[src/rtl/counter_param.sv]
// -----------------------------------------------------------------------------
// counter_param
//   Parametrised up/down counter with programmable prescaler, programmable
//   terminal value (0..limit), parallel load with clamp, wrap or saturate
//   behaviour at the boundaries, and sticky overflow/underflow flags.
//
// Parameters
//   WIDTH      counter width in bits (>= 2)
//   PRESCALE_W prescaler width in bits (>= 1)
//   SATURATE   0 = wrap at the boundary, 1 = hold at the boundary
//
// Ports
//   clk        rising-edge clock
//   n_reset    asynchronous active-low reset
//   en         count enable; the prescaler advances only while high
//   dir        1 = count up, 0 = count down
//   load       synchronous parallel load (wins over counting)
//   load_val   value to load, clamped to limit
//   limit      terminal value; counting range is 0..limit
//   prescale   one counter step every prescale+1 enabled cycles
//   clr_flags  clears ovf and udf (a same-edge set wins)
//   cnt_out    current count, registered
//   tc         one-cycle terminal-count pulse, registered
//   ovf        sticky: an up step was taken at the up boundary
//   udf        sticky: a down step was taken at the down boundary
// -----------------------------------------------------------------------------
module counter_param #(
  parameter int unsigned WIDTH      = 32,
  parameter int unsigned PRESCALE_W = 8,
  parameter bit          SATURATE   = 1'b0
) (
  input  logic                  clk,
  input  logic                  n_reset,
  input  logic                  en,
  input  logic                  dir,
  input  logic                  load,
  input  logic [WIDTH-1:0]      load_val,
  input  logic [WIDTH-1:0]      limit,
  input  logic [PRESCALE_W-1:0] prescale,
  input  logic                  clr_flags,
  output logic [WIDTH-1:0]      cnt_out,
  output logic                  tc,
  output logic                  ovf,
  output logic                  udf
);

  logic [PRESCALE_W-1:0] pre_cnt;
  logic                  step;
  logic                  at_top;
  logic                  at_bottom;
  logic [WIDTH-1:0]      load_clamped;
  logic [WIDTH-1:0]      cnt_next;
  logic                  tc_next;
  logic                  ovf_set;
  logic                  udf_set;

  // '>=' rather than '==' so that lowering prescale at run time never lets
  // pre_cnt run past the new terminal value.
  assign step         = en && !load && (pre_cnt >= prescale);

  // '>=' treats a count left above a freshly lowered limit as the boundary.
  assign at_top       = (cnt_out >= limit);
  assign at_bottom    = (cnt_out == '0);
  assign load_clamped = (load_val > limit) ? limit : load_val;

  always_comb begin
    // NOTE: every variable gets a default before any branch, so no path
    // through this block leaves one unassigned and no latch is inferred.
    cnt_next = cnt_out;
    tc_next  = 1'b0;
    ovf_set  = 1'b0;
    udf_set  = 1'b0;

    if (load) begin
      cnt_next = load_clamped;
    end else if (step) begin
      if (dir) begin
        if (at_top) begin
          cnt_next = SATURATE ? limit : '0;
          tc_next  = 1'b1;
          ovf_set  = 1'b1;
        end else begin
          cnt_next = cnt_out + WIDTH'(1);
        end
      end else begin
        if (at_bottom) begin
          cnt_next = SATURATE ? '0 : limit;
          tc_next  = 1'b1;
          udf_set  = 1'b1;
        end else begin
          // Plain decrement even when cnt_out sits above a lowered limit.
          cnt_next = cnt_out - WIDTH'(1);
        end
      end
    end
  end

  always_ff @(posedge clk or negedge n_reset) begin
    if (!n_reset) begin
      cnt_out <= '0;
      pre_cnt <= '0;
      tc      <= 1'b0;
      ovf     <= 1'b0;
      udf     <= 1'b0;
    end else begin
      // NOTE: non-blocking assignments so every register samples the
      // pre-edge values, independent of statement order.
      cnt_out <= cnt_next;
      tc      <= tc_next;

      if (load || step) begin
        pre_cnt <= '0;
      end else if (en) begin
        pre_cnt <= pre_cnt + PRESCALE_W'(1);
      end

      // A set on the same edge as clr_flags wins.
      ovf <= ovf_set | (ovf & ~clr_flags);
      udf <= udf_set | (udf & ~clr_flags);
    end
  end

endmodule
[config.mk]
export PLATFORM = asap7
export DESIGN_NAME = counter_param
export DESIGN_NICKNAME = d
export VERILOG_FILES = /design/src/rtl/counter_param.sv
export SDC_FILE = /design/constraint.sdc
export NUM_CORES = 1
export LEC_CHECK = 0
export ABC_AREA = 1
export BUFFER_PORTS_ARGS = -buffer_cell BUFx2_ASAP7_75t_R
export CAP_MARGIN = 20
export CORE_ASPECT_RATIO = 1.4
export CORE_MARGIN = 1
export CORE_UTILIZATION = 38
export CORNER = TC
export DETAILED_ROUTE_END_ITERATION = 10
export PLACE_DENSITY = 0.59
export SLEW_MARGIN = 5
export SYNTH_ARGS = -nofsm -noshare
export SYNTH_HDL_FRONTEND = slang
export SYNTH_SLANG_ARGS = --single-unit
[constraint.sdc]
# times in ps, capacitances in fF
create_clock -name clk -period 575 [get_ports clk]
set_clock_uncertainty 20 [all_clocks]
set_input_delay 86.25 -clock clk [delete_from_list [all_inputs] [get_ports clk]]
set_output_delay 86.25 -clock clk [all_outputs]
set_load 1 [all_outputs]
==> impl_metrics.sql, run 1 <==
INSERT INTO impl_metrics (metric_group, metric, value, unit) VALUES
('status', 'outcome', 'completed', ''),
('timing', 'fin_crit', '475', 'ps'),
('finish', 'utilization', '0.415', ''),
('cts', 'clkSlewWorstSetupHoldPaths', '29', 'ps'),
('route', 'ant_nets', '0', ''),
('timing', 'max_freq', '2110', 'MHz'),
('pwr', 'clock_power_share', '0.115', ''),
('critical_path', 'worstPathRequired', '598', 'ps'),
('cts', 'cts_resized', '0', ''),
('critical_path', 'cp_data_arrival_time', '498', 'ps'),
('timing', 'finalCritPeriodShare', '0.826', ''),
('finish', 'insertedDiodeCount', '0', ''),
('yosys', 'postSynth.asyncResetShare', '1.00', ''),
('pwr', 'irDropWorstVdd', '1.14', 'mV'),
('placed_design', 'placed_cell_count', '1280', ''),
('cts', 'htree_num_levels', '2', ''),
('timing', 'unrepaired_setup_endpoints_after_global_routing', 'false', ''),
('critical_path', 'crit-reg2reg-capture', 'cnt_out[30]', ''),
('finish', 'final_cells', '1288', ''),
('finish', 'synth_to_layout_area_growth', '8.02', '%'),
('pwr', 'static-leakage-power', '0.0842', 'uW'),
('placed_design', 'preCtsSetupSlack', '105', 'ps'),
('critical_path', 'worstPathMaxFanout', '11', ''),
('pwr', 'power_per_cell_area', '3780', 'nW/um^2'),
('route', 'm3WireLength', '1.56', 'mm'),
('yosys', 'synth_warnings', '1', ''),
('yosys', 'synth_cell_type_count', '35', ''),
('placed_design', 'routabilityCongestion', '0.564', ''),
('route', 'wire_per_inst', '2.19', 'um'),
('grt', 'grt_max_degree', '47', ''),
('grt', 'grt.overflow.total', '0', ''),
('worst_hold_path', 'min_from', 'clr_flags', ''),
('floorplanning', 'coreArea', '303', 'um^2'),
('critical_path', 'kind_of_launch_point_of_the_worst_setup_path', 'flip-flop', ''),
('yosys', 'ys_ff_latch', '43', ''),
('route', 'drt-m2-wl', '1.00', 'mm'),
('timing', 'worst_pin_slew', '222', 'ps'),
('timing', 'timing.final.hold_violations', '0', ''),
('yosys', 'synth_cells', '1045', ''),
('cts', 'cts.repair_timing.setup_buffer_count', '0', ''),
('placed_design', 'hpwlAfterDp', '2.23', 'mm'),
('cts', 'cts-root-buf', 'BUFx4', ''),
('timing', 'post-route-worst-setup-slack', '100', 'ps'),
('grt', 'grt_pass1_wl', '4.30', 'mm'),
('critical_path', 'critical_setup_path_class', 'flip-flop to flip-flop', ''),
('route', 'drt_wl_total', '2.82', 'mm'),
('worst_hold_path', 'hold-path-cell-count', '2', ''),
('route', 'vias', '8498', ''),
('pwr', 'seq_power_share', '0.257', ''),
('timing', 'final-max-slew-violation-count', '0', ''),
('cts', 'cts_hold_repair.buffers', '0', ''),
('critical_path', 'rrSetupSlack', '100', 'ps'),
('critical_path', 'rr_startpoint', 'cnt_out[4]', ''),
('timing', 'total_negative_slack', '0', 'ps'),
('route', 'drt-pass1-iter-count', '2', ''),
('cts', 'cts_tree', 'done', ''),
('route', 'drt_drc_violations_left', '0', ''),
('finish', 'mostFrequentLayoutCell', 'NAND2x1', ''),
('critical_path', 'r2r.worst_path.cells', '12', ''),
('finish', 'layout.nets', '1213', ''),
('pwr', 'total_switching_power', '235', 'uW'),
('pwr', 'share_comb_of_total_power', '0.629', ''),
('placed_design', 'port_buffers', '112', ''),
('floorplanning', 'num_rows', '76', ''),
('flow_run', 'max_cap_viol_count', '0', ''),
('yosys', 'synth-main-ff-cell', 'DFFASRHQNx1', ''),
('critical_path', 'setup.worst_path.end_class', 'flip-flop', ''),
('timing', 'timing.max_slew.rel_slack', '0.305', ''),
('finish', 'drive_gt1_frac', '0.283', ''),
('finish', 'layout_common_cells', 'NAND2x1 (155), AOI21x1 (130), INVx1 (123)', ''),
('pwr', 'netSwitchingFraction', '0.497', '');
## cells by family (layout without fill, tap and decap cells)
family | after synthesis | in the layout | synth area share
xor+xnor | 95 | 95 | 0.133
buf+inv | 213 | 262 | 0.111
other cells | 1 | 43 | 0.000377
compound gates | 275 | 275 | 0.270
flops | 43 | 43 | 0.140
simple gates | 418 | 418 | 0.345
## cells in the mapped netlist, drive strengths merged (2+ instances only)
| cell | count | share of area |
|---|---|---|
| AND2 | 57 | 0.043 |
| AND3 | 30 | 0.023 |
| AND4 | 5 | 0.0044 |
| AO21 | 24 | 0.018 |
| AOI21 | 130 | 0.13 |
| BUF | 85 | 0.063 |
| DFFASRHQN | 43 | 0.14 |
| INV | 128 | 0.049 |
| NAND2 | 160 | 0.12 |
| NAND3 | 25 | 0.038 |
| NOR2 | 116 | 0.091 |
| NOR3 | 6 | 0.0083 |
| OA21 | 16 | 0.014 |
| OA22 | 2 | 0.0025 |
| OAI21 | 98 | 0.098 |
| OAI22 | 2 | 0.0025 |
| OR2 | 8 | 0.0060 |
| OR3 | 10 | 0.0075 |
| XNOR2 | 42 | 0.060 |
| XOR2 | 53 | 0.073 |
## metal layers
metal	global-route usage	part of all wire
M3	0.213	0.55
M6	0	0
M4	0.0172	0.060
M7	0	0
M2	0.179	0.36
M5	0.0218	0.032
## state kept, by name (all words and copies together), names as in the netlist
name / cells
cnt_out: 32
pre_cnt: 8
tc: 1
udf: 1
ovf: 1
## worst max-delay path, stage by stage (launching register included)
cell and delay (ps):
DFFASRHQNx1 101, NAND2x2 40, NOR2x1 20, NAND2x1 20, NOR2x2 22, NAND3x2 24
NOR3x1 33, NAND3x2 49, BUFx3 50, OAI21x1 19, AOI21x1 17, OAI21x1 15
AOI21x1 17
## layout make-up
class | count | area (um^2)
flip-flops and latches | 43 | 16.3
inverters | 128 | 5.69
fillers | 1733 | 177
clock buffers | 6 | 0.583
tie cells | 43 | 1.88
multi-input cells | 788 | 86.8
repair buffers | 126 | 9.56
well taps | 152 | 4.43
clock inverters | 2 | 0.146
## through the flow
step	instance area (um^2)	hold slack (ps)	total power, uW
final	125	15.9	474
after global routing	125	12.0	494
after CTS	125	13.3	476
after detailed placement	125	38.3	423
after global placement	125	37.1	422
after floorplan	118	34.9	382
## power groups by stage
stage               logic (uW)  registers [uW]  clock network (uW)
global route               313             124                57.3
detailed placement         299             124                   0
global placement           298             124                   0
floorplan                  287            95.2                   0
CTS                        300             122                54.7
finish                     298             122                54.3
## worst max path at each step
| stage | from | to | slack, ps | depth (start not counted) |
|---|---|---|---|---|
| after floorplan | limit[30] | cnt_out[21] | 165 | 14 |
| after global placement | limit[21] | cnt_out[26] | 108 | 13 |
| after detailed placement | limit[21] | cnt_out[26] | 105 | 13 |
| after CTS | cnt_out[14] | cnt_out[30] | 103 | 12 |
| after global routing | cnt_out[4] | cnt_out[30] | 84 | 12 |
| final | cnt_out[4] | cnt_out[30] | 100 | 12 |
No activity file was read; power rests on OpenSTA's default activity.
==> run 2, diff against run 1 <==
--- a/config.mk
+++ b/config.mk
@@ -13,7 +13,7 @@
 export CORE_UTILIZATION = 38
 export CORNER = TC
 export DETAILED_ROUTE_END_ITERATION = 10
-export PLACE_DENSITY = 0.59
+export PLACE_DENSITY = 0.61
 export SLEW_MARGIN = 5
 export SYNTH_ARGS = -nofsm -noshare
 export SYNTH_HDL_FRONTEND = slang
==> constraint.sdc (replaced) <==
# times in ps, capacitances in fF
create_clock -name clk -period 430 [get_ports clk]
set_clock_uncertainty 20 [all_clocks]
set_input_delay 64.5 -clock clk [delete_from_list [all_inputs] [get_ports clk]]
set_output_delay 64.5 -clock clk [all_outputs]
set_load 1 [all_outputs]
==> impl_metrics.sql, run 2 (same netlist as run 1, synthesis figures left out) <==
INSERT INTO impl_metrics (metric_group, metric, value, unit) VALUES
('placed_design', 'routabilityCongestion', '0.592', ''),
('pwr', 'power_report.internal_total', '353', 'uW'),
('cts', 'cts_tree', 'done', ''),
('finish', 'drive_gt1_frac', '0.318', ''),
('route', 'drt_wl_total', '2.86', 'mm'),
('placed_design', 'preCtsSetupSlack', '11.6', 'ps'),
('cts', 'htree_num_levels', '2', ''),
('critical_path', 'cp_data_arrival_time', '432', 'ps'),
('finish', 'layout_common_cells', 'NAND2x1 (155), AOI21x1 (130), INVx1 (123)', ''),
('floorplanning', 'coreArea', '303', 'um^2'),
('timing', 'finalCritPeriodShare', '0.955', ''),
('timing', 'finalSetupViolCount', '0', ''),
('critical_path', 'worst_path_buffer_plus_inverter_count', '3', ''),
('cts', 'clkSinkCount', '43', ''),
('grt', 'grt.overflow.total', '0', ''),
('route', 'drt_drc_violations_left', '0', ''),
('placed_design', 'hpwlAfterDp', '2.32', 'mm'),
('worst_hold_path', 'worstHoldPathType', 'input pin to flip-flop', ''),
('floorplanning', 'floorplan.die.height', '22.7', 'um'),
('floorplanning', 'fp.dieW', '16.8', 'um'),
('route', 'drt-pass1-iter-count', '4', ''),
('floorplanning', 'fp.dieArea', '380', 'um^2'),
('finish', 'layout.nets', '1272', ''),
('pwr', 'power_per_cell_area', '5140', 'nW/um^2'),
('finish', 'top_register', 'cnt_out', ''),
('cts', 'clk-insertion-delay-late', '61', 'ps'),
('route', 'wire_per_inst', '2.12', 'um'),
('pwr', 'netSwitchingFraction', '0.476', ''),
('critical_path', 'worstPathRequired', '452', 'ps'),
('timing', 'total_negative_slack', '0', 'ps'),
('pwr', 'share_comb_of_total_power', '0.671', ''),
('pwr', 'total_switching_power', '320', 'uW'),
('cts', 'cts-root-buf', 'BUFx4', ''),
('critical_path', 'worstPathCellList', 'BUFx3 > XOR2x2 > NAND2x1 > NOR2x1 > INVx1 > OAI21x1 > AOI21x1 > OAI21x1 > NOR2x2 > BUFx3 > AND3x1 > OAI21x1 > AOI21x1', ''),
('critical_path', 'critical-path-top-cell-by-count', 'OAI21x1', ''),
('grt', 'grt_max_degree', '44', ''),
('finish', 'synth_to_layout_area_growth', '12.8', '%'),
('critical_path', 'setup.worst_path.end_class', 'flip-flop', ''),
('timing', 'timing.max_slew.rel_slack', '0.292', ''),
('critical_path', 'kind_of_launch_point_of_the_worst_setup_path', 'flip-flop', ''),
('pwr', 'irDropWorstVdd', '1.65', 'mV'),
('floorplanning', 'start_util', '0.384', ''),
('cts', 'cts_max_path_buffers', '2', ''),
('pwr', 'static-leakage-power', '0.0916', 'uW'),
('flow_run', 'max_cap_viol_count', '0', ''),
('grt', 'grt.total_usage', '0.0917', ''),
('pwr', 'seq_power_share', '0.211', ''),
('finish', 'mostFrequentLayoutCell', 'NAND2x1', ''),
('route', 'vias_per_cell', '6.62', ''),
('grt', 'first_global_vias', '8504', ''),
('timing', 'fin_crit', '410', 'ps'),
('timing', 'max_freq', '2440', 'MHz'),
('route', 'ant_nets', '0', ''),
('timing', 'final-max-slew-violation-count', '0', ''),
('pwr', 'power.total', '673', 'uW'),
('grt', 'grt_pass1_wl', '4.41', 'mm'),
('cts', 'cts_buffers', '5', ''),
('finish', 'layout_top_registers', 'cnt_out: 32 flops, pre_cnt: 8 flops', ''),
('placed_design', 'port_buffers', '112', ''),
('pwr', 'clock_power_share', '0.118', ''),
('critical_path', 'worstPathMaxFanout', '9', ''),
('finish', 'largest_reg_flops', '32', ''),
('status', 'outcome', 'completed', ''),
('cts', 'clkSlewWorstSetupHoldPaths', '30', 'ps'),
('finish', 'insertedDiodeCount', '0', ''),
('timing', 'unrepaired_setup_endpoints_after_global_routing', 'false', ''),
('critical_path', 'cpMaxStageDelayCell', 'DFFASRHQNx1', ''),
('cts', 'cts_resized', '0', ''),
('critical_path', 'path_delay_family', 'simple AND/OR/NAND/NOR gates', ''),
('route', 'vias', '8915', ''),
('route', 'detail_route.iter0.violations', '85', ''),
('critical_path', 'critical_setup_path_class', 'flip-flop to flip-flop', ''),
('floorplanning', 'num_rows', '76', ''),
('critical_path', 'crit_path_max_incr_delay', '84', 'ps'),
('timing', 'post-route-worst-setup-slack', '19.5', 'ps'),
('timing', 'timing.final.hold_violations', '0', ''),
('floorplanning', 'io_pins', '113', ''),
('timing', 'worst_pin_slew', '227', 'ps');
-- run 2: tightest hold or removal path: cells and delay by family --
family | cells | cell delay (ps)
AOI/OAI and AO/OA | 2 | 22
buffers and inverters | 1 | 20
-- run 2: per-layer routing --
| layer | wire (um) | part of all wire | global-route usage | vias up |
|---|---|---|---|---|
| M1 | - | - | - | 3521 |
| M2 | 1000 | 0.35 | 0.188 | 4974 |
| M3 | 1610 | 0.56 | 0.218 | 357 |
| M4 | 173 | 0.061 | 0.0142 | 63 |
| M5 | 73 | 0.026 | 0.0172 | 0 |
| M6 | 0 | 0 | 0 | 0 |
| M7 | 0 | 0 | 0 | - |
-- run 2: cell type report --
| cell class | count | area, um^2 |
|---|---|---|
| tie | 43 | 1.88 |
| clock buffer | 8 | 0.860 |
| tap | 152 | 4.43 |
| inverter | 128 | 5.69 |
| sequential | 43 | 16.3 |
| timing repair buffer | 185 | 15.0 |
| multi-input combinational | 788 | 86.8 |
| fill | 1731 | 172 |
-- run 2: final timing paths --
| check | cells after the start | to | from | slack, ps |
|---|---|---|---|---|
| max | 13 | cnt_out[21] | cnt_out[14] | 20 |
| min | 3 | cnt_out[15] | load_val[15] | 7 |
| max reg2reg | 13 | cnt_out[21] | cnt_out[14] | 20 |
| min reg2reg | 1 | udf | udf | 36 |
| max in group asynchronous | 1 | cnt_out[3] | n_reset | 321 |
| min in group asynchronous | 1 | pre_cnt[0] | n_reset | 28 |
-- run 2: metrics by stage --
step                      utilization  cell area [um^2]  std cells  hold slack [ps]
after global placement          0.428               130       1333             37.2
after floorplan                     -               118       1087             23.3
after CTS                       0.431               131       1342             5.43
after global routing            0.433               131       1347             4.55
after detailed placement        0.428               130       1333             37.6
final                           0.433               131       1347             6.92
-- run 2: power by group through the flow --
| stage | combinational, uW | sequential, uW | clock, uW |
|---|---|---|---|
| 2_1_floorplan | 383 | 127 | 0 |
| 3_3_place_gp | 445 | 147 | 0 |
| 3_5_place_dp | 447 | 147 | 0 |
| 4_1_cts | 448 | 144 | 80.9 |
| 5_1_grt | 473 | 144 | 84.5 |
| 6_report | 451 | 142 | 79.5 |
-- run 2: repair_timing --
action                                 4_1_cts  5_1_grt
hold buffers                                 1        0
endpoints found under the hold margin        2        0
setup buffers                                0        5
setup endpoints to repair                    0        2
